The PDK used here is ASAP7 with modified .lib files: the timing, capacitance and power values were changed, while the .lef, .gds and wire RC files are unchanged. All results below are for the modified .lib, and differ from what the original PDK gives.

[config.mk]
export PLATFORM = asap7
export DESIGN_NAME = line_window_scheduler
export DESIGN_NICKNAME = d
export VERILOG_FILES = /design/src/rtl/mapping_pkg.sv /design/src/rtl/bank_credit_counter.sv /design/src/rtl/line_window_scheduler.sv
export SDC_FILE = /design/constraint.sdc
export NUM_CORES = 1
export LEC_CHECK = 0
export BC_NLDM_LIB_FILES = /design/modified/asap7sc7p5t_AO_RVT_FF_nldm_211120.lib /design/modified/asap7sc7p5t_INVBUF_RVT_FF_nldm_220122.lib /design/modified/asap7sc7p5t_OA_RVT_FF_nldm_211120.lib /design/modified/asap7sc7p5t_SIMPLE_RVT_FF_nldm_211120.lib /design/modified/asap7sc7p5t_SEQ_RVT_FF_nldm_220123.lib
export BUFFER_PORTS_ARGS = -buffer_cell BUFx2_ASAP7_75t_R
export CAP_MARGIN = 10
export CORE_MARGIN = 1.5
export CORE_UTILIZATION = 59
export CORNER = BC
export DETAILED_ROUTE_END_ITERATION = 6
export HOLD_SLACK_MARGIN = 8.0
export PLACE_DENSITY_LB_ADDON = 0.12
export SLEW_MARGIN = 0
export SYNTH_ARGS = -nofsm -noshare
export SYNTH_HDL_FRONTEND = slang
export SYNTH_HIERARCHICAL = 1
export SYNTH_MINIMUM_KEEP_SIZE = 0
export SYNTH_SLANG_ARGS = --single-unit
[constraint.sdc]
# times in ps, capacitances in fF
create_clock -name i_clk -period 720 [get_ports i_clk]
set_input_delay 108 -clock i_clk [delete_from_list [all_inputs] [get_ports i_clk]]
set_output_delay 108 -clock i_clk [all_outputs]
set_load 10 [all_outputs]
[src/rtl/mapping_pkg.sv]
// rtl/mapping_pkg.sv - shared types and constants for the MappingLayer line-buffer scheduler
//
// Contents:
//   sched_state_t         frame sequencing states (IDLE, FILL, RUN, DONE)
//   DEF_LINE_WIDTH        default beats per input line
//   DEF_FRAME_LINES       default lines (and output rows) per frame
//   DEF_NUM_BANKS         default number of line-buffer banks
//   BANK_W/ADDR_W/ROW_W   port widths for bank index, beat address, row index
//   CNT_W                 width of the line occupancy counters
package mapping_pkg;

    typedef enum logic [1:0] {
        IDLE = 2'd0,
        FILL = 2'd1,
        RUN  = 2'd2,
        DONE = 2'd3
    } sched_state_t;

    localparam int DEF_LINE_WIDTH  = 320;
    localparam int DEF_FRAME_LINES = 180;
    localparam int DEF_NUM_BANKS   = 4;

    localparam int BANK_W = 2;
    localparam int ADDR_W = 9;
    localparam int ROW_W  = 8;
    localparam int CNT_W  = 8;

endpackage

[src/rtl/bank_credit_counter.sv]
// rtl/bank_credit_counter.sv - line-buffer occupancy tracking (written vs retired lines)
//
// Ports:
//   i_clk          clock
//   i_rstn         synchronous active-low reset
//   i_clr          clear both counters (abort / end of frame); wins over increments
//   i_line_inc     an input line completed this cycle
//   i_free_inc     a line was retired this cycle
//   o_wr_lines     completed input lines, 0..FRAME_LINES
//   o_freed        retired lines
//   o_space_next   frame not fully written and a bank is free, evaluated on the
//                  counter values that will hold after this clock edge
module bank_credit_counter
    import mapping_pkg::*;
#(
    parameter int FRAME_LINES = DEF_FRAME_LINES,
    parameter int NUM_BANKS   = DEF_NUM_BANKS
) (
    input  logic             i_clk,
    input  logic             i_rstn,
    input  logic             i_clr,
    input  logic             i_line_inc,
    input  logic             i_free_inc,
    output logic [CNT_W-1:0] o_wr_lines,
    output logic [CNT_W-1:0] o_freed,
    output logic             o_space_next
);

    logic [CNT_W-1:0] wr_lines_n;
    logic [CNT_W-1:0] freed_n;
    logic [CNT_W-1:0] occ_n;

    always_comb begin
        wr_lines_n = o_wr_lines;
        freed_n    = o_freed;
        if (i_clr) begin
            wr_lines_n = '0;
            freed_n    = '0;
        end else begin
            if (i_line_inc) wr_lines_n = o_wr_lines + CNT_W'(1);
            if (i_free_inc) freed_n    = o_freed + CNT_W'(1);
        end
    end

    // The reader only retires line y-1 after lines up to y+1 exist, so the
    // difference never underflows.
    assign occ_n        = wr_lines_n - freed_n;
    assign o_space_next = (wr_lines_n < CNT_W'(FRAME_LINES)) && (occ_n < CNT_W'(NUM_BANKS));

    always_ff @(posedge i_clk) begin
        if (!i_rstn) begin
            o_wr_lines <= '0;
            o_freed    <= '0;
        end else begin
            o_wr_lines <= wr_lines_n;
            o_freed    <= freed_n;
        end
    end

endmodule

[src/rtl/line_window_scheduler.sv]
// rtl/line_window_scheduler.sv - frame sequencer for the 4-bank line buffer (write gating, 3-line read windows, bank retire)
//
// Optional feature: define SCHED_ERR_STATUS_EN for sticky protocol error flags on o_err.
//
// Ports:
//   i_clk           clock
//   i_rstn          synchronous active-low reset (priority over i_abort)
//   i_start         frame start pulse, honoured only in IDLE
//   i_abort         abandon frame, return to IDLE with counters cleared
//   i_wr_beat       input beat accepted upstream this cycle
//   i_rd_line_done  reader finished the current row window
//   o_wr_allow      registered tready gate for the input stream
//   o_wr_bank       bank receiving the current input line
//   o_wr_addr       beat address within the current input line
//   o_rd_start      one-cycle pulse launching a row window
//   o_rd_base_bank  bank holding line y-1 of the active window
//   o_rd_row        output row y
//   o_pad_top       active window is row 0 (line y-1 is zero)
//   o_pad_bot       active window is the last row (line y+1 is zero)
//   o_busy          frame in progress (FILL or RUN)
//   o_frame_done    one-cycle end-of-frame pulse
//   o_err           sticky errors: [0] beat while gated, [1] stray line-done
module line_window_scheduler
    import mapping_pkg::*;
#(
    parameter int LINE_WIDTH  = DEF_LINE_WIDTH,
    parameter int FRAME_LINES = DEF_FRAME_LINES,
    parameter int NUM_BANKS   = DEF_NUM_BANKS
) (
    input  logic              i_clk,
    input  logic              i_rstn,
    input  logic              i_start,
    input  logic              i_abort,
    input  logic              i_wr_beat,
    input  logic              i_rd_line_done,
    output logic              o_wr_allow,
    output logic [BANK_W-1:0] o_wr_bank,
    output logic [ADDR_W-1:0] o_wr_addr,
    output logic              o_rd_start,
    output logic [BANK_W-1:0] o_rd_base_bank,
    output logic [ROW_W-1:0]  o_rd_row,
    output logic              o_pad_top,
    output logic              o_pad_bot,
    output logic              o_busy,
    output logic              o_frame_done,
    output logic [1:0]        o_err
);

    sched_state_t     state;
    sched_state_t     state_n;
    logic [CNT_W-1:0] wr_lines;
    logic [CNT_W-1:0] freed;
    logic             space_next;
    logic             rd_active;
    logic             active_st;
    logic             wr_fire;
    logic             line_end;
    logic             retire;
    logic             last_row;
    logic             launch;
    logic             clr;
    logic             free_inc;
    logic [CNT_W:0]   rd_need;

    assign active_st = (state == FILL) || (state == RUN);
    assign wr_fire   = i_wr_beat && o_wr_allow;
    assign line_end  = wr_fire && (o_wr_addr == ADDR_W'(LINE_WIDTH - 1));
    assign retire    = i_rd_line_done && rd_active;
    assign last_row  = (o_rd_row == ROW_W'(FRAME_LINES - 1));
    assign clr       = i_abort || (state == DONE);
    // Row 0 retires no line: line y-1 of row 0 is the zero pad.
    assign free_inc  = retire && (o_rd_row != '0);

    // A window for row y needs lines up to y+1, except the last row which
    // substitutes zeros below the frame.
    always_comb begin
        rd_need = {1'b0, o_rd_row} + (CNT_W + 1)'(2);
        if (rd_need > (CNT_W + 1)'(FRAME_LINES)) begin
            rd_need = (CNT_W + 1)'(FRAME_LINES);
        end
    end

    assign launch = active_st && !rd_active && !i_abort && ({1'b0, wr_lines} >= rd_need);

    bank_credit_counter #(
        .FRAME_LINES (FRAME_LINES),
        .NUM_BANKS   (NUM_BANKS)
    ) u_credit (
        .i_clk        (i_clk),
        .i_rstn       (i_rstn),
        .i_clr        (clr),
        .i_line_inc   (line_end),
        .i_free_inc   (free_inc),
        .o_wr_lines   (wr_lines),
        .o_freed      (freed),
        .o_space_next (space_next)
    );

    always_comb begin
        state_n = state;
        if (i_abort) begin
            state_n = IDLE;
        end else begin
            case (state)
                IDLE:    if (i_start) state_n = FILL;
                FILL:    if (launch) state_n = RUN;
                RUN:     if (retire && last_row) state_n = DONE;
                DONE:    state_n = IDLE;
                default: state_n = IDLE;
            endcase
        end
    end

    always_ff @(posedge i_clk) begin
        if (!i_rstn) begin
            state      <= IDLE;
            o_wr_allow <= 1'b0;
            o_wr_addr  <= '0;
            o_rd_row   <= '0;
            o_rd_start <= 1'b0;
            rd_active  <= 1'b0;
        end else begin
            state <= state_n;
            // Gate computed from post-edge counters so a line completion and a
            // retire landing together are both reflected in the next cycle.
            o_wr_allow <= ((state_n == FILL) || (state_n == RUN)) && space_next;
            if (clr) begin
                o_wr_addr  <= '0;
                o_rd_row   <= '0;
                o_rd_start <= 1'b0;
                rd_active  <= 1'b0;
            end else begin
                o_rd_start <= launch;
                if (wr_fire) begin
                    o_wr_addr <= line_end ? '0 : o_wr_addr + ADDR_W'(1);
                end
                if (launch) begin
                    rd_active <= 1'b1;
                end else if (retire) begin
                    rd_active <= 1'b0;
                end
                if (retire) begin
                    o_rd_row <= o_rd_row + ROW_W'(1);
                end
            end
        end
    end

    assign o_wr_bank      = wr_lines[BANK_W-1:0];
    assign o_rd_base_bank = rd_active ? (o_rd_row[BANK_W-1:0] + BANK_W'(NUM_BANKS - 1)) : '0;
    assign o_pad_top      = rd_active && (o_rd_row == '0);
    assign o_pad_bot      = rd_active && last_row;
    assign o_busy         = active_st;
    assign o_frame_done   = (state == DONE);

`ifdef SCHED_ERR_STATUS_EN
    logic [1:0] err_q;

    always_ff @(posedge i_clk) begin
        if (!i_rstn) begin
            err_q <= 2'b00;
        end else if (i_start) begin
            err_q <= 2'b00;
        end else begin
            if (i_wr_beat && !o_wr_allow) err_q[0] <= 1'b1;
            if (i_rd_line_done && !rd_active) err_q[1] <= 1'b1;
        end
    end

    assign o_err = err_q;
`else
    assign o_err = 2'b00;
`endif

endmodule
[asap7_excerpts/config.mk]
# Some lines of asap7/config.mk
# A value set with ?= is a default, which the design's own settings replace.
export DONT_USE_CELLS          = *x1p*_ASAP7* *xp*_ASAP7*
export DONT_USE_CELLS          += SDF* ICG*
export PLACE_DENSITY ?= 0.60
export MIN_ROUTING_LAYER       ?= M2
export MIN_CLK_ROUTING_LAYER   ?= M4
export MAX_ROUTING_LAYER       ?= M7
[asap7_excerpts/tech.lef]
# Some lines of asap7/lef/asap7_tech_1x_201209.lef
LAYER M2
  TYPE ROUTING ;
  DIRECTION HORIZONTAL ;
  WIDTH 0.018 ;
  PITCH 0.045 0.036 ;
END M2
LAYER M3
  TYPE ROUTING ;
  DIRECTION VERTICAL ;
  PITCH 0.036 ;
  WIDTH 0.018 ;
END M3
LAYER M4
  TYPE ROUTING ;
  DIRECTION HORIZONTAL ;
  PITCH 0.048 ;
  WIDTH 0.024 ;
END M4
LAYER M5
  TYPE ROUTING ;
  DIRECTION VERTICAL ;
  PITCH 0.048 ;
  WIDTH 0.024 ;
END M5
LAYER M6
  TYPE ROUTING ;
  DIRECTION HORIZONTAL ;
  PITCH 0.064 ;
  WIDTH 0.032 ;
END M6
LAYER M7
  TYPE ROUTING ;
  DIRECTION VERTICAL ;
  PITCH 0.064 ;
  WIDTH 0.032 ;
  TYPE ROUTING ;
  DIRECTION VERTICAL ;
END M7
# Some lines of asap7/lef/asap7sc7p5t_28_R_1x_220121a.lef
SITE asap7sc7p5t
  CLASS CORE ;
  SIZE 0.054 BY 0.270 ;
END asap7sc7p5t
[asap7_excerpts/setRC.tcl]
# Some lines of asap7/setRC.tcl
# kohm/um and fF/um, for estimates until the routed wires are extracted.
set_layer_rc -layer M2 -resistance 4.62311E-02 -capacitance 1.84542E-01
set_layer_rc -layer M3 -resistance 3.63251E-02 -capacitance 1.53955E-01
set_layer_rc -layer M4 -resistance 2.03083E-02 -capacitance 1.89434E-01
set_layer_rc -layer M5 -resistance 1.93005E-02 -capacitance 1.71593E-01
set_layer_rc -layer M6 -resistance 1.18619E-02 -capacitance 1.76146E-01
set_layer_rc -layer M7 -resistance 1.25311E-02 -capacitance 1.47030E-01
set_wire_rc -signal -resistance 3.23151E-02 -capacitance 1.73323E-01
set_wire_rc -clock -resistance 5.13971E-02 -capacitance 1.44549E-01
[asap7_excerpts/modified/cells.lib]
/* modified .lib: these are not the original PDK's values */
/* An excerpt, not the whole library; the values are the modified ones that the flow read. Cells:
   for some kinds of gate, the type with the most total area after synthesis. It also covers part of
   the worst setup path after layout. Some of that path's arcs have their delay table, with only the
   index points near the path's slews and loads. Where several tables fit an arc's edges, the
   slowest sets its delay; tables that set no delay on this path are left out. The other tables are
   samples, cut to their first index points. Units and nominal conditions, the same in each file,
   are given once. Other cells, attributes and tables are omitted. */
/* /design/modified/asap7sc7p5t_AO_RVT_FF_nldm_211120.lib (modified) */
library (asap7sc7p5t_AO_RVT_FF_nldm_211120) {
  delay_model : table_lookup;
  capacitive_load_unit (1,ff);
  leakage_power_unit : "1pW";
  time_unit : "1ps";
  voltage_unit : "1V";
  input_threshold_pct_fall : 50;
  input_threshold_pct_rise : 50;
  nom_voltage : 0.77;
  output_threshold_pct_fall : 50;
  output_threshold_pct_rise : 50;
  slew_lower_threshold_pct_fall : 10;
  slew_lower_threshold_pct_rise : 10;
  slew_upper_threshold_pct_fall : 90;
  slew_upper_threshold_pct_rise : 90;
  lu_table_template (delay_template_7x7_x1) {
    variable_1 : input_net_transition;
    variable_2 : total_output_net_capacitance;
  }
  cell (AO21x1_ASAP7_75t_R) {
    area : 0.08748;
    leakage_power () {
      value : 87.7562;
    }
    pin (Y) {
      direction : output;
      function : "(A1 * A2) + (B)";
      max_capacitance : 46.08;
      timing () {
        related_pin : "A2";
        timing_sense : positive_unate;
        timing_type : combinational;
        cell_rise (delay_template_7x7_x1) {
          index_1 ("5, 10");
          index_2 ("0.72, 1.44");
          values ( \
            "14.6208, 17.2999", \
            "16.2521, 18.9276" \
          );
        }
      }
    }
    pin (A1) {
      direction : input;
      capacitance : 0.446406;
    }
    pin (A2) {
      direction : input;
      capacitance : 0.456605;
    }
    pin (B) {
      direction : input;
      capacitance : 0.456813;
    }
  }
}
/* /design/modified/asap7sc7p5t_INVBUF_RVT_FF_nldm_220122.lib (modified) */
library (asap7sc7p5t_INVBUF_RVT_FF_nldm_211120) {
  lu_table_template (delay_template_7x7_x1) {
    variable_1 : input_net_transition;
    variable_2 : total_output_net_capacitance;
  }
  cell (BUFx6f_ASAP7_75t_R) {
    area : 0.1458;
    leakage_power () {
      value : 193.088;
    }
    pin (Y) {
      direction : output;
      function : "A";
      max_capacitance : 184.32;
      timing () {
        related_pin : "A";
        timing_sense : positive_unate;
        timing_type : combinational;
        cell_rise (delay_template_7x7_x1) {
          index_1 ("5, 10");
          index_2 ("2.88, 5.76, 11.52");
          values ( \
            "23.3654, 26.9156, 33.055", \
            "26.6584, 30.1907, 36.2768" \
          );
        }
      }
    }
    pin (A) {
      direction : input;
      capacitance : 1.39982;
    }
  }
  cell (INVx1_ASAP7_75t_R) {
    area : 0.04374;
    leakage_power () {
      value : 24.7883;
    }
    pin (Y) {
      direction : output;
      function : "!A";
      max_capacitance : 46.08;
      timing () {
        related_pin : "A";
        timing_sense : negative_unate;
        timing_type : combinational;
        cell_fall (delay_template_7x7_x1) {
          index_1 ("20, 40, 80");
          index_2 ("0.72, 1.44, 2.88");
          values ( \
            "10.79, 14.7323, 20.8204", \
            "13.559, 18.8742, 27.1067", \
            "16.8288, 23.9612, 34.8304" \
          );
        }
      }
    }
    pin (A) {
      direction : input;
      capacitance : 0.546973;
    }
  }
}
/* /design/modified/asap7sc7p5t_OA_RVT_FF_nldm_211120.lib (modified) */
library (asap7sc7p5t_OA_RVT_FF_nldm_211120) {
  lu_table_template (delay_template_7x7_x1) {
    variable_1 : input_net_transition;
    variable_2 : total_output_net_capacitance;
  }
  cell (OA211x2_ASAP7_75t_R) {
    area : 0.11664;
    pin (Y) {
      direction : output;
      function : "(A1 * B * C) + (A2 * B * C)";
      max_capacitance : 92.16;
      timing () {
        related_pin : "B";
        timing_sense : positive_unate;
        timing_type : combinational;
        when : "(A1 * !A2 * C)";
        cell_rise (delay_template_7x7_x1) {
          index_1 ("10, 20");
          index_2 ("1.44, 2.88");
          values ( \
            "36.7582, 41.7856", \
            "40.4947, 45.5229" \
          );
        }
      }
    }
    pin (A1) {
      direction : input;
      capacitance : 0.514108;
    }
    pin (A2) {
      direction : input;
      capacitance : 0.541898;
    }
    pin (B) {
      direction : input;
      capacitance : 0.415166;
    }
    pin (C) {
      direction : input;
      capacitance : 0.424898;
    }
  }
  cell (OA21x2_ASAP7_75t_R) {
    area : 0.10206;
    leakage_power () {
      value : 67.484;
    }
    pin (Y) {
      direction : output;
      function : "(A1 * B) + (A2 * B)";
      max_capacitance : 92.16;
    }
    pin (A1) {
      direction : input;
      capacitance : 0.587439;
    }
    pin (A2) {
      direction : input;
      capacitance : 0.616065;
    }
    pin (B) {
      direction : input;
      capacitance : 0.604505;
    }
  }
}
/* /design/modified/asap7sc7p5t_SIMPLE_RVT_FF_nldm_211120.lib (modified) */
library (asap7sc7p5t_SIMPLE_RVT_FF_nldm_250407) {
  lu_table_template (delay_template_7x7) {
    variable_1 : input_net_transition;
    variable_2 : total_output_net_capacitance;
  }
  power_lut_template (power_template_7x7) {
    variable_1 : input_transition_time;
    variable_2 : total_output_net_capacitance;
  }
  cell (AND3x1_ASAP7_75t_R) {
    area : 0.08748;
    cell_leakage_power : 65.7719;
    leakage_power () {
      value : 65.7719;
    }
    pin (Y) {
      direction : output;
      function : "(A * B * C)";
      max_capacitance : 46.08;
      internal_power () {
        related_pin : "C";
        rise_power (power_template_7x7) {
          index_1 ("5, 10");
          index_2 ("0.72, 1.44");
          values ( \
            "0.315049, 0.323604", \
            "0.305759, 0.314222" \
          );
        }
      }
    }
    pin (A) {
      direction : input;
      capacitance : 0.489991;
    }
    pin (B) {
      direction : input;
      capacitance : 0.459335;
    }
    pin (C) {
      direction : input;
      capacitance : 0.484063;
    }
  }
  cell (AND4x1_ASAP7_75t_R) {
    area : 0.10206;
    pin (Y) {
      direction : output;
      function : "(A * B * C * D)";
      max_capacitance : 46.08;
      timing () {
        related_pin : "D";
        timing_sense : positive_unate;
        timing_type : combinational;
        cell_rise (delay_template_7x7) {
          index_1 ("20, 40, 80");
          index_2 ("2.88, 5.76");
          values ( \
            "63.3327, 80.557", \
            "66.5863, 83.9832", \
            "71.2539, 88.8394" \
          );
        }
      }
    }
    pin (A) {
      direction : input;
      capacitance : 0.493193;
    }
    pin (B) {
      direction : input;
      capacitance : 0.460394;
    }
    pin (C) {
      direction : input;
      capacitance : 0.459083;
    }
    pin (D) {
      direction : input;
      capacitance : 0.472542;
    }
  }
  cell (FAx1_ASAP7_75t_R) {
    area : 0.20412;
    cell_leakage_power : 171.607;
    leakage_power () {
      value : 171.607;
    }
    pin (CON) {
      direction : output;
      function : "(!A * !B) + (!A * !CI) + (!B * !CI)";
      max_capacitance : 46.08;
      timing () {
        related_pin : "CI";
        timing_sense : negative_unate;
        timing_type : combinational;
        when : "(!A * B)";
        cell_rise (delay_template_7x7) {
          index_1 ("10, 20, 40");
          index_2 ("0.72, 1.44, 2.88");
          values ( \
            "21.1583, 26.7066, 37.535", \
            "25.5343, 31.0578, 41.8974", \
            "32.7134, 39.43, 50.9142" \
          );
        }
      }
    }
    pin (SN) {
      direction : output;
      function : "(A * B * !CI) + (A * !B * CI) + (!A * B * CI) + (!A * !B * !CI)";
      max_capacitance : 46.08;
    }
    pin (A) {
      direction : input;
      capacitance : 1.38943;
    }
    pin (B) {
      direction : input;
      capacitance : 1.52455;
    }
    pin (CI) {
      direction : input;
      capacitance : 1.12288;
    }
  }
  cell (NAND2x1_ASAP7_75t_R) {
    area : 0.08748;
    cell_leakage_power : 41.623;
    leakage_power () {
      value : 41.623;
    }
    pin (Y) {
      direction : output;
      function : "(!A) + (!B)";
      max_capacitance : 46.08;
      timing () {
        related_pin : "A";
        timing_sense : negative_unate;
        timing_type : combinational;
        cell_rise (delay_template_7x7) {
          index_1 ("5, 10");
          index_2 ("0.72, 1.44");
          values ( \
            "10.0039, 12.5868", \
            "12.1182, 14.7166" \
          );
        }
      }
    }
    pin (A) {
      direction : input;
      capacitance : 0.809235;
    }
    pin (B) {
      direction : input;
      capacitance : 0.810412;
    }
  }
  cell (NOR2x1_ASAP7_75t_R) {
    area : 0.08748;
    cell_leakage_power : 37.157;
    leakage_power () {
      value : 37.157;
    }
    pin (Y) {
      direction : output;
      function : "(!A * !B)";
      max_capacitance : 46.08;
      timing () {
        related_pin : "B";
        timing_sense : negative_unate;
        timing_type : combinational;
        cell_rise (delay_template_7x7) {
          index_1 ("20, 40");
          index_2 ("0.72, 1.44");
          values ( \
            "16.5049, 21.5435", \
            "20.7922, 27.3415" \
          );
        }
      }
    }
    pin (A) {
      direction : input;
      capacitance : 1.02407;
    }
    pin (B) {
      direction : input;
      capacitance : 1.03794;
    }
  }
  cell (OR3x1_ASAP7_75t_R) {
    area : 0.08748;
    cell_leakage_power : 59.7015;
    leakage_power () {
      value : 59.7015;
    }
    pin (Y) {
      direction : output;
      function : "(A) + (B) + (C)";
      max_capacitance : 46.08;
      timing () {
        related_pin : "C";
        timing_sense : positive_unate;
        timing_type : combinational;
        cell_fall (delay_template_7x7) {
          index_1 ("10, 20, 40, 80");
          index_2 ("1.44, 2.88");
          values ( \
            "25.5185, 30.2025", \
            "27.3785, 32.0647", \
            "30.2774, 35.0989", \
            "34.7768, 39.7404" \
          );
        }
      }
    }
    pin (A) {
      direction : input;
      capacitance : 0.62101;
    }
    pin (B) {
      direction : input;
      capacitance : 0.582528;
    }
    pin (C) {
      direction : input;
      capacitance : 0.613955;
    }
  }
  cell (TIELOx1_ASAP7_75t_R) {
    area : 0.04374;
    cell_leakage_power : 0.828444;
    leakage_power () {
      value : 0.828444;
    }
    pin (L) {
      direction : output;
      function : "0";
    }
  }
  cell (XNOR2x2_ASAP7_75t_R) {
    area : 0.16038;
    cell_leakage_power : 151.278;
    leakage_power () {
      value : 151.278;
    }
    pin (Y) {
      direction : output;
      function : "(A * B) + (!A * !B)";
      max_capacitance : 92.16;
      internal_power () {
        related_pin : "B";
        rise_power (power_template_7x7) {
          index_1 ("5, 10");
          index_2 ("1.44, 2.88");
          values ( \
            "1.16595, 1.18435", \
            "1.15481, 1.17211" \
          );
        }
      }
    }
    pin (A) {
      direction : input;
      capacitance : 1.10388;
    }
    pin (B) {
      direction : input;
      capacitance : 1.03463;
    }
  }
  cell (XOR2x2_ASAP7_75t_R) {
    area : 0.16038;
    pin (Y) {
      direction : output;
      function : "(A * !B) + (!A * B)";
      max_capacitance : 92.16;
      timing () {
        related_pin : "B";
        timing_sense : non_unate;
        timing_type : combinational;
        cell_rise (delay_template_7x7) {
          index_1 ("10, 20, 40, 80, 160");
          index_2 ("1.44, 2.88");
          values ( \
            "28.947, 31.9403", \
            "32.3216, 35.3123", \
            "37.3705, 40.3478", \
            "44.7303, 47.7116", \
            "55.6124, 58.5994" \
          );
        }
      }
    }
    pin (A) {
      direction : input;
      capacitance : 1.01574;
    }
    pin (B) {
      direction : input;
      capacitance : 1.10337;
    }
  }
}
/* /design/modified/asap7sc7p5t_SEQ_RVT_FF_nldm_220123.lib (modified) */
library (asap7sc7p5t_SEQ_RVT_FF_nldm_220123) {
  lu_table_template (delay_template_7x7) {
    variable_1 : input_net_transition;
    variable_2 : total_output_net_capacitance;
  }
  power_lut_template (passive_power_template_7x1) {
    variable_1 : input_transition_time;
  }
  cell (DFFHQNx1_ASAP7_75t_R) {
    area : 0.2916;
    leakage_power () {
      value : 153.712;
    }
    pin (QN) {
      direction : output;
      function : "IQN";
      max_capacitance : 46.08;
      timing () {
        related_pin : "CLK";
        timing_sense : non_unate;
        timing_type : rising_edge;
        cell_fall (delay_template_7x7) {
          index_1 ("40, 80");
          index_2 ("1.44, 2.88");
          values ( \
            "65.4919, 74.09", \
            "73.201, 81.7943" \
          );
        }
      }
    }
    pin (CLK) {
      direction : input;
      capacitance : 0.417608;
      internal_power () {
        when : "(!D * !QN)";
        fall_power (passive_power_template_7x1) {
          index_1 ("5, 10");
          values ( \
            "0.82483, 0.818172" \
          );
        }
      }
    }
    pin (D) {
      direction : input;
      capacitance : 0.49708;
    }
    ff (IQN,IQNN) {
      clocked_on : "CLK";
      next_state : "!D";
    }
  }
}
(results with the modified .lib)
Word level (Yosys, flattened, before mapping)
Cells that the tools add are included.
W data, S select, Z words.
{"block": "classes", "bitwise": 1, "n_reduce_logical": 22, "n_mux": 14, "add_sub_neg": 7, "n_lt_le_gt_ge": 4, "n_eq_ne": 7}
{"op": "$mux W8", "n": 4}
{"op": "$add A8 B1 Y8 const B", "n": 3}
{"op": "$mux W9", "n": 2}
{"op": "$logic_and A1 B1 Y1", "n": 12}
{"op": "$mux W2", "n": 5}
{"op": "$add A8 B2 Y9 const B", "n": 1}
{"op": "$add A9 B1 Y9 const B", "n": 1}
{"op": "$eq A9 B9 Y1 const B", "n": 1}
{"op": "$ge A8 B9 Y1", "n": 1}
{"op": "$gt A9 B8 Y1 const B", "n": 1}
{"op": "$eq A8 B8 Y1 const B", "n": 1}
{"op": "$logic_not A8 Y1", "n": 1}
{"op": "$lt A8 B3 Y1 const B", "n": 1}
{"op": "$lt A8 B8 Y1 const B", "n": 1}
{"op": "$pmux W2 S4", "n": 1}
{"op": "$reduce_bool A8 Y1", "n": 1}
{"op": "$sub A8 B8 Y8", "n": 1}
{"op": "$eq A2 B2 Y1 const B", "n": 3}
{"op": "$eq A2 B1 Y1 const B", "n": 2}
{"op": "$logic_or A1 B1 Y1", "n": 3}
{"op": "$add A2 B2 Y2 const B", "n": 1}
{"op": "$logic_not A1 Y1", "n": 2}
{"op": "$logic_not A2 Y1", "n": 1}
{"op": "$mux W1", "n": 2}
{"op": "other kinds (3)", "n": 3}
{"block": "totals", "elab_cells": 63, "out_inout_bits": 29, "register_bits": 38, "input_bits": 6}

Depth between registers and ports, before layout
{"block": "logic_depth", "ltp_word": 11, "ltp_mapped": 18, "ltp_nobuf": 17}

Hierarchy
The synthesis kept the hierarchy.
{"mod": "line_window_scheduler", "instances": 1, "cells_per_inst": 185, "seq_area_each_um2": 6.415, "area_each_um2": 21.374}
{"mod": "bank_credit_counter", "instances": 1, "cells_per_inst": 147, "seq_area_each_um2": 4.666, "area_each_um2": 17.933}

Least setup slack after synthesis
Ideal clock, no wire load.
{"block": "synth_timing", "path_type": "in2reg", "from": "input i_wr_beat", "to": "register o_wr_allow", "path_slack_ps": 25.0, "arrival_time_ps": 673.4, "path_buffers": 0, "setup_ps": 21.7, "t_required_ps": 698.3, "cell_stages": 17, "path_cell_list": "INVx1 OR5x1 OR3x1 NOR2x1 AND4x1 XOR2x2 OA21x2 OA211x2 OAI21x1 FAx1 INVx1 FAx1 OA21x2 XOR2x2 AO21x1 AND4x2 OA211x2"}
{"block": "synth_between", "elab_chain_len": 8, "elab_cells_between_ends": 9, "cone_classes": "1 x add/sub; 2 x order compare; 2 x mux; 4 x reduce/logical"}
{"item": "start: declaration", "line_no": "line_window_scheduler.sv:34", "text": "input logic i_wr_beat,"}
{"item": "$logic_and A1 B1 Y1 (*)", "line_no": "line_window_scheduler.sv:66", "text": "assign wr_fire = i_wr_beat && o_wr_allow;"}
{"item": "$logic_and A1 B1 Y1 (*)", "line_no": "line_window_scheduler.sv:67", "text": "assign line_end = wr_fire && (o_wr_addr == ADDR_W'(LINE_WIDTH - 1));"}
{"item": "via line_end", "line_no": "line_window_scheduler.sv:57", "text": "logic line_end;"}
{"item": "$mux W8 (*)", "line_no": "bank_credit_counter.sv:40", "text": "if (i_line_inc) wr_lines_n = o_wr_lines + CNT_W'(1);"}
{"item": "$mux W8 (*)", "line_no": "bank_credit_counter.sv:36", "text": "if (i_clr) begin"}
{"item": "$sub A8 B8 Y8", "line_no": "bank_credit_counter.sv:47", "text": "assign occ_n = wr_lines_n - freed_n;"}
{"item": "$lt A8 B3 Y1", "line_no": "bank_credit_counter.sv:48", "text": "assign o_space_next = (wr_lines_n < CNT_W'(FRAME_LINES)) && (occ_n < CNT_W'(NUM_BANKS));"}
{"item": "$logic_and A1 B1 Y1 (*)", "line_no": "bank_credit_counter.sv:48"}
{"item": "via space_next", "line_no": "line_window_scheduler.sv:53", "text": "logic space_next;"}
{"item": "$logic_and A1 B1 Y1 (*)", "line_no": "line_window_scheduler.sv:126", "text": "o_wr_allow <= ((state_n == FILL) || (state_n == RUN)) && space_next;"}
{"item": "end signal: assignment", "line_no": "line_window_scheduler.sv:126"}
{"item": "end: declaration", "line_no": "line_window_scheduler.sv:36", "text": "output logic o_wr_allow,"}
The timed path passes the listed nets; every way through them passes the cells marked *.
A chain may end at the register's enable or synchronous reset.

Worst setup path after layout
{"block": "layout_timing", "from": "register o_wr_addr[1]", "to": "register o_wr_allow"}
{"block": "layout_between", "elab_chain_len": 8, "elab_cells_between_ends": 9, "cone_classes": "1 x add/sub; 2 x order compare; 1 x eq/ne; 2 x mux; 3 x reduce/logical"}
{"item": "start: declaration", "line_no": "line_window_scheduler.sv:38", "text": "output logic [ADDR_W-1:0] o_wr_addr,"}
{"item": "start signal: assignment", "line_no": "line_window_scheduler.sv:135", "text": "o_wr_addr <= line_end ? '0 : o_wr_addr + ADDR_W'(1);"}
{"item": "$eq A9 B9 Y1 (*)", "line_no": "line_window_scheduler.sv:67"}
{"item": "$logic_and A1 B1 Y1 (*)", "line_no": "line_window_scheduler.sv:67"}
{"item": "via line_end", "line_no": "line_window_scheduler.sv:57"}
{"item": "$mux W8 (*)", "line_no": "bank_credit_counter.sv:40"}
{"item": "$mux W8 (*)", "line_no": "bank_credit_counter.sv:36"}
{"item": "$sub A8 B8 Y8", "line_no": "bank_credit_counter.sv:47"}
{"item": "$lt A8 B3 Y1", "line_no": "bank_credit_counter.sv:48"}
{"item": "$logic_and A1 B1 Y1 (*)", "line_no": "bank_credit_counter.sv:48"}
{"item": "via space_next", "line_no": "line_window_scheduler.sv:53"}
{"item": "$logic_and A1 B1 Y1 (*)", "line_no": "line_window_scheduler.sv:126"}
Marked as above.

The excerpt's cells in the synthesized netlist
{"cell": "DFFHQNx1", "n": 38, "total_area_um2": 11.081}
{"cell": "XNOR2x2", "n": 22, "total_area_um2": 3.528}
{"cell": "AND3x1", "n": 26, "total_area_um2": 2.274}
{"cell": "INVx1", "n": 50, "total_area_um2": 2.187}
{"cell": "NAND2x1", "n": 21, "total_area_um2": 1.837}
{"cell": "AO21x1", "n": 18, "total_area_um2": 1.575}
{"cell": "NOR2x1", "n": 18, "total_area_um2": 1.575}
{"cell": "OR3x1", "n": 18, "total_area_um2": 1.575}
{"cell": "OA21x2", "n": 12, "total_area_um2": 1.225}
{"cell": "AND4x1", "n": 8, "total_area_um2": 0.816}
{"cell": "BUFx6f", "n": 5, "total_area_um2": 0.729}
{"cell": "OA211x2", "n": 6, "total_area_um2": 0.700}
{"cell": "XOR2x2", "n": 4, "total_area_um2": 0.642}
{"cell": "FAx1", "n": 2, "total_area_um2": 0.408}
{"cell": "TIELOx1", "n": 1, "total_area_um2": 0.044}
{"cell": "types not in the excerpt (27)", "n": 83, "total_area_um2": 9.112}
{"cell": "all cells", "n": 332, "total_area_um2": 39.308}

Cell delays on the worst setup path of the routed design
Extracted parasitics: loads include the wires, and delays are computed at the effective capacitance, not at the whole load.
{"block": "layout_path_start", "path_type": "reg2reg", "launch_clock_arrival_ps": 83.5}
{"cell": "DFFHQNx1", "arc": "CLK -> QN", "edge_in_out": "rise -> fall", "input_wire_delay_ps": 0.0, "input_slew_ps": 43.9, "fanout": 4, "output_load_fF": 2.71, "arc_delay_ps": 73.7, "t_out_ps": 157.2}
{"cell": "OR5x1", "arc": "D -> Y", "edge_in_out": "fall -> fall", "input_wire_delay_ps": 0.2, "input_slew_ps": 36.1, "fanout": 4, "output_load_fF": 2.93, "arc_delay_ps": 48.6, "t_out_ps": 206.1}
{"cell": "OR3x1", "arc": "C -> Y", "edge_in_out": "fall -> fall", "input_wire_delay_ps": 0.4, "input_slew_ps": 26.0, "fanout": 2, "output_load_fF": 2.48, "arc_delay_ps": 31.5, "t_out_ps": 238.0}
{"cell": "NOR2x1", "arc": "B -> Y", "edge_in_out": "fall -> rise", "input_wire_delay_ps": 0.4, "input_slew_ps": 20.1, "fanout": 2, "output_load_fF": 1.36, "arc_delay_ps": 21.0, "t_out_ps": 259.3}
{"cell": "AND4x1", "arc": "D -> Y", "edge_in_out": "rise -> rise", "input_wire_delay_ps": 0.1, "input_slew_ps": 27.5, "fanout": 6, "output_load_fF": 4.67, "arc_delay_ps": 74.9, "t_out_ps": 334.4}
{"cell": "XOR2x2", "arc": "B -> Y", "edge_in_out": "rise -> rise", "input_wire_delay_ps": 0.6, "input_slew_ps": 72.3, "fanout": 4, "output_load_fF": 2.31, "arc_delay_ps": 45.1, "t_out_ps": 380.1}
{"cell": "OA21x2", "arc": "B -> Y", "edge_in_out": "rise -> rise", "input_wire_delay_ps": 0.2, "input_slew_ps": 14.4, "fanout": 1, "output_load_fF": 0.64, "arc_delay_ps": 28.9, "t_out_ps": 409.1}
{"cell": "OA211x2", "arc": "A2 -> Y", "edge_in_out": "rise -> rise", "input_wire_delay_ps": 0.1, "input_slew_ps": 15.7, "fanout": 1, "output_load_fF": 1.35, "arc_delay_ps": 37.7, "t_out_ps": 446.9}
{"cell": "OAI21x1", "arc": "B -> Y", "edge_in_out": "rise -> fall", "input_wire_delay_ps": 0.1, "input_slew_ps": 18.4, "fanout": 1, "output_load_fF": 1.24, "arc_delay_ps": 18.9, "t_out_ps": 465.9}
{"cell": "FAx1", "arc": "CI -> CON", "edge_in_out": "fall -> rise", "input_wire_delay_ps": 0.1, "input_slew_ps": 22.2, "fanout": 2, "output_load_fF": 1.19, "arc_delay_ps": 30.0, "t_out_ps": 496.0}
{"cell": "INVx1", "arc": "A -> Y", "edge_in_out": "rise -> fall", "input_wire_delay_ps": 0.1, "input_slew_ps": 46.5, "fanout": 1, "output_load_fF": 1.24, "arc_delay_ps": 18.1, "t_out_ps": 514.2}
{"cell": "FAx1", "arc": "CI -> CON", "edge_in_out": "fall -> rise", "input_wire_delay_ps": 0.1, "input_slew_ps": 23.0, "fanout": 2, "output_load_fF": 1.84, "arc_delay_ps": 35.3, "t_out_ps": 549.6}
{"cell": "OA21x2", "arc": "A1 -> Y", "edge_in_out": "rise -> rise", "input_wire_delay_ps": 0.1, "input_slew_ps": 53.2, "fanout": 1, "output_load_fF": 1.17, "arc_delay_ps": 44.7, "t_out_ps": 594.4}
{"cell": "XOR2x2", "arc": "B -> Y", "edge_in_out": "rise -> rise", "input_wire_delay_ps": 0.1, "input_slew_ps": 15.5, "fanout": 1, "output_load_fF": 0.58, "arc_delay_ps": 29.0, "t_out_ps": 623.5}
{"cell": "AO21x1", "arc": "A2 -> Y", "edge_in_out": "rise -> rise", "input_wire_delay_ps": 0.0, "input_slew_ps": 7.6, "fanout": 1, "output_load_fF": 0.51, "arc_delay_ps": 14.7, "t_out_ps": 638.2}
{"cell": "AND4x2", "arc": "B -> Y", "edge_in_out": "rise -> rise", "input_wire_delay_ps": 0.0, "input_slew_ps": 7.6, "fanout": 1, "output_load_fF": 0.69, "arc_delay_ps": 48.9, "t_out_ps": 687.2}
{"cell": "OA211x2", "arc": "B -> Y", "edge_in_out": "rise -> rise", "input_wire_delay_ps": 0.1, "input_slew_ps": 19.1, "fanout": 1, "output_load_fF": 0.56, "arc_delay_ps": 37.1, "t_out_ps": 724.3}
{"block": "layout_capture", "arrival_time_ps": 724.3, "t_required_ps": 789.6, "path_slack_ps": 65.3}

(results with the modified .lib)
==> results by stage <==
Outcome:
- The flow ran to the end, and the final reports show no timing, DRC or antenna violations.

Setup path:
- The signal on the critical path passes through OR5x1, OR3x1, NOR2x1, AND4x1, XOR2x2, OA21x2, OA211x2, OAI21x1, FAx1, INVx1, FAx1, OA21x2, XOR2x2, AO21x1, AND4x2, OA211x2.
- The number of buffers and inverters on the critical path is 1.
- The data required time at the worst endpoint is 790 ps.
- The peak per-stage delay on the critical path is 75 ps.
- The slowest library cell on the worst path is AND4x1_ASAP7_75t_R.
- The maximum net fanout on the critical path is 6.
- The category of the worst setup path launch point is a flop.
- The arrival time at the worst endpoint is 724 ps.
- The critical setup path kind is flop to flop.
- The cell family contributing the most delay on the critical path is simple AND/OR/NAND/NOR gates.
- The endpoint type of the worst setup path is a flop.

Floorplan:
- Row generation in the floorplan step produced 29 rows.
- The die covers 124.4 sq um.
- The floorplan step set the die height to 11.15 um.
- The starting density of the core is 61.84%.
- The top-level I/O count is 35.
- In this run the standard cell core region covers 63.42 sq um.
- The die is 11.15 um wide.

Global routing:
- The total congestion overflow after global routing is 0.
- Across every metal layer, demand over resource in global routing totals 6.809%.
- The global-route wire length before repair is 1128 um.
- The number of global-route vias before repair was 2,572.
- Entering global routing, the biggest net connects 20 pins.

Synthesis:
- During synthesis, Yosys emitted a total of 33 warnings.
- The total standard cell area after synthesis is 39.22 sq um.
- The number of instances in the synthesized netlist is 330.
- The average instance area after synthesis is 0.1188 sq um.

Timing:
- After layout, the worst path uses 90.93% of the clock period.
- On the final layout, the worst hold slack is 67.85 ps.
- Between clock sinks in the finished design, the worst skew comes to 5.893 ps.
- Setup repair after global routing left no endpoint under its margin.
- The measured slew at the worst slew-check pin is 107.3 ps.
- After routing, the total negative slack on setup checks comes to 0 ps.
- For this run, the top clock speed supported by timing is 1527 MHz.
- The number of hold-slack violations in the final timing report is 0.
- The final worst-path setup slack is 65.28 ps.
- Subtracting the final worst setup slack from the clock period gives 654.7 ps.
- Setup violations remaining at the end of the flow were counted as 0.
- The worst pin sits at a relative slew slack of 66.45%.
- The number of max-slew violations in the final report is 0.

CTS:
- CTS saw 38 sinks.
- The number of resized instances in the post-cts repair step is 0.
- The H-tree depth is 2.
- The post-CTS clock slew at the launch and capture registers of the worst setup and hold paths is 44 ps.
- The number of buffers added by the clock tree synthesis step is 5.
- CTS placed an instance of BUFx2_ASAP7_75t_R at the clock tree root.
- The clock tree from TritonCTS is done.
- Once the clock tree was built, the setup fixing pass inserted 0 buffers.
- The number of hold buffers added after CTS was 0.
- The clock latency on the worst-skew pair is 84 ps.
- The longest clock path from root to sink contains 2 buffers.

Route:
- The via count normalized by instance count is 6.614.
- The post-route antenna net violation count is 0.
- The iteration-0 DRC count of the detailed router is 79.
- For this block, the via count after detailed routing is 2,778.
- For this run, design rule violations remaining after detail routing come to 0.
- After detailed routing, the average wire length per cell comes to 1.612 um.
- The detailed-router iteration count before antenna repair is 2.
- The routed wire length is 677 um.

Flow run:
- The max capacitance violation total is 0.

Place:
- Input and output buffers added on the ports amount to 32.
- The setup slack at placement is -8.285 ps.
- The placed cell count is 413.
- The half-perimeter wire length after placement is 536.2 um.
- Routability-driven placement finished with a final weighted congestion of 0.5457.

Final layout:
- The commonest non-fill, non-tap cell in the layout is INVx1_ASAP7_75t_R.
- The post-route netlist has 37.29% of its cells at a drive strength greater than 1.
- The final cell count without fillers is 420.
- The library cells used most frequently in the layout, excluding fill and tap cells, are INVx1_ASAP7_75t_R, DFFHQNx1_ASAP7_75t_R, BUFx2_ASAP7_75t_R.
- The filler cells instantiated in the layout total 359.
- The final-stage net count is 370.
- Relative to the synthesized area, the layout overhead comes to 9.331%.
- 0 antenna diodes ended up in the layout.

Power:
- The total power per unit cell area is 2951 nW/um^2.
- The final total power is 126.5 uW.
- The total leakage power is 0.02692 uW.
- The worst IR drop on VDD is 0.6712 mV.

Worst hold path:
- In this run the worst hold path is classified as primary input to flop.
sequential cells by signal, summed over array words and instances (netlist names):
signal	flops
u_credit/o_wr_lines	8
u_credit/o_freed	8
o_wr_allow	1
o_rd_row	8
rd_active	1
state	2
o_wr_addr	9
o_rd_start	1
report_power, final:
| part | total [uW] | internal (uW) | leakage (uW) | switching (uW) |
|---|---|---|---|---|
| Sequential | 90.3 | 90.0 | 0.00639 | 0.326 |
| Combinational | 6.92 | 1.91 | 0.0203 | 4.99 |
| Clock | 29.3 | 7.17 | 0.000186 | 22.1 |
metal layers:
| layer | track usage (%) | wire length, um |
|---|---|---|
| M7 | 0 | 0 |
| M6 | 0 | 0 |
| M5 | 1.509 | 18 |
| M4 | 2.727 | 52 |
| M3 | 13.54 | 316 |
| M2 | 15.17 | 290 |
through the flow:
step,instance area (sq um),utilization (%)
after floorplan,39.26,-
after global placement,42.43,66.90
after detailed placement,42.43,66.90
after CTS,42.88,67.61
after global routing,42.88,67.61
final,42.88,67.61
final timing paths:
path / start / to / slack [ps] / cells past startpoint
worst max-delay path: o_wr_addr[1]$_SDFFE_PP0P_ / o_wr_allow$_SDFF_PN0_ / 65 / 16
worst min-delay path: i_wr_beat / o_wr_addr[0]$_SDFFE_PP0P_ / 68 / 3
worst max register to register: o_wr_addr[1]$_SDFFE_PP0P_ / o_wr_allow$_SDFF_PN0_ / 65 / 16
worst min register to register: o_wr_addr[2]$_SDFFE_PP0P_ / o_wr_addr[2]$_SDFFE_PP0P_ / 78 / 2
worst register-to-register path, stage delays in order, from the launching register on:
cell and delay, ps:
DFFHQNx1_ASAP7_75t_R 74, OR5x1_ASAP7_75t_R 49, OR3x1_ASAP7_75t_R 32, NOR2x1_ASAP7_75t_R 21
AND4x1_ASAP7_75t_R 75, XOR2x2_ASAP7_75t_R 46, OA21x2_ASAP7_75t_R 29, OA211x2_ASAP7_75t_R 38
OAI21x1_ASAP7_75t_R 19, FAx1_ASAP7_75t_R 30, INVx1_ASAP7_75t_R 18, FAx1_ASAP7_75t_R 35
OA21x2_ASAP7_75t_R 45, XOR2x2_ASAP7_75t_R 29, AO21x1_ASAP7_75t_R 15, AND4x2_ASAP7_75t_R 49
OA211x2_ASAP7_75t_R 37
final cells by class:
class | instances | area [sq um] | area share [%]
multi-input combinational | 226 | 24.38 | 56.85
tie | 2 | 0.08748 | 0.2040
clock inverter | 2 | 0.08748 | 0.2040
inverter | 50 | 2.245 | 5.236
tap | 58 | 1.691 | 3.944
sequential | 38 | 11.08 | 25.84
clock buffer | 5 | 0.3645 | 0.8501
timing repair buffer | 39 | 2.945 | 6.868
No activity file was read; power rests on OpenSTA's default activity.
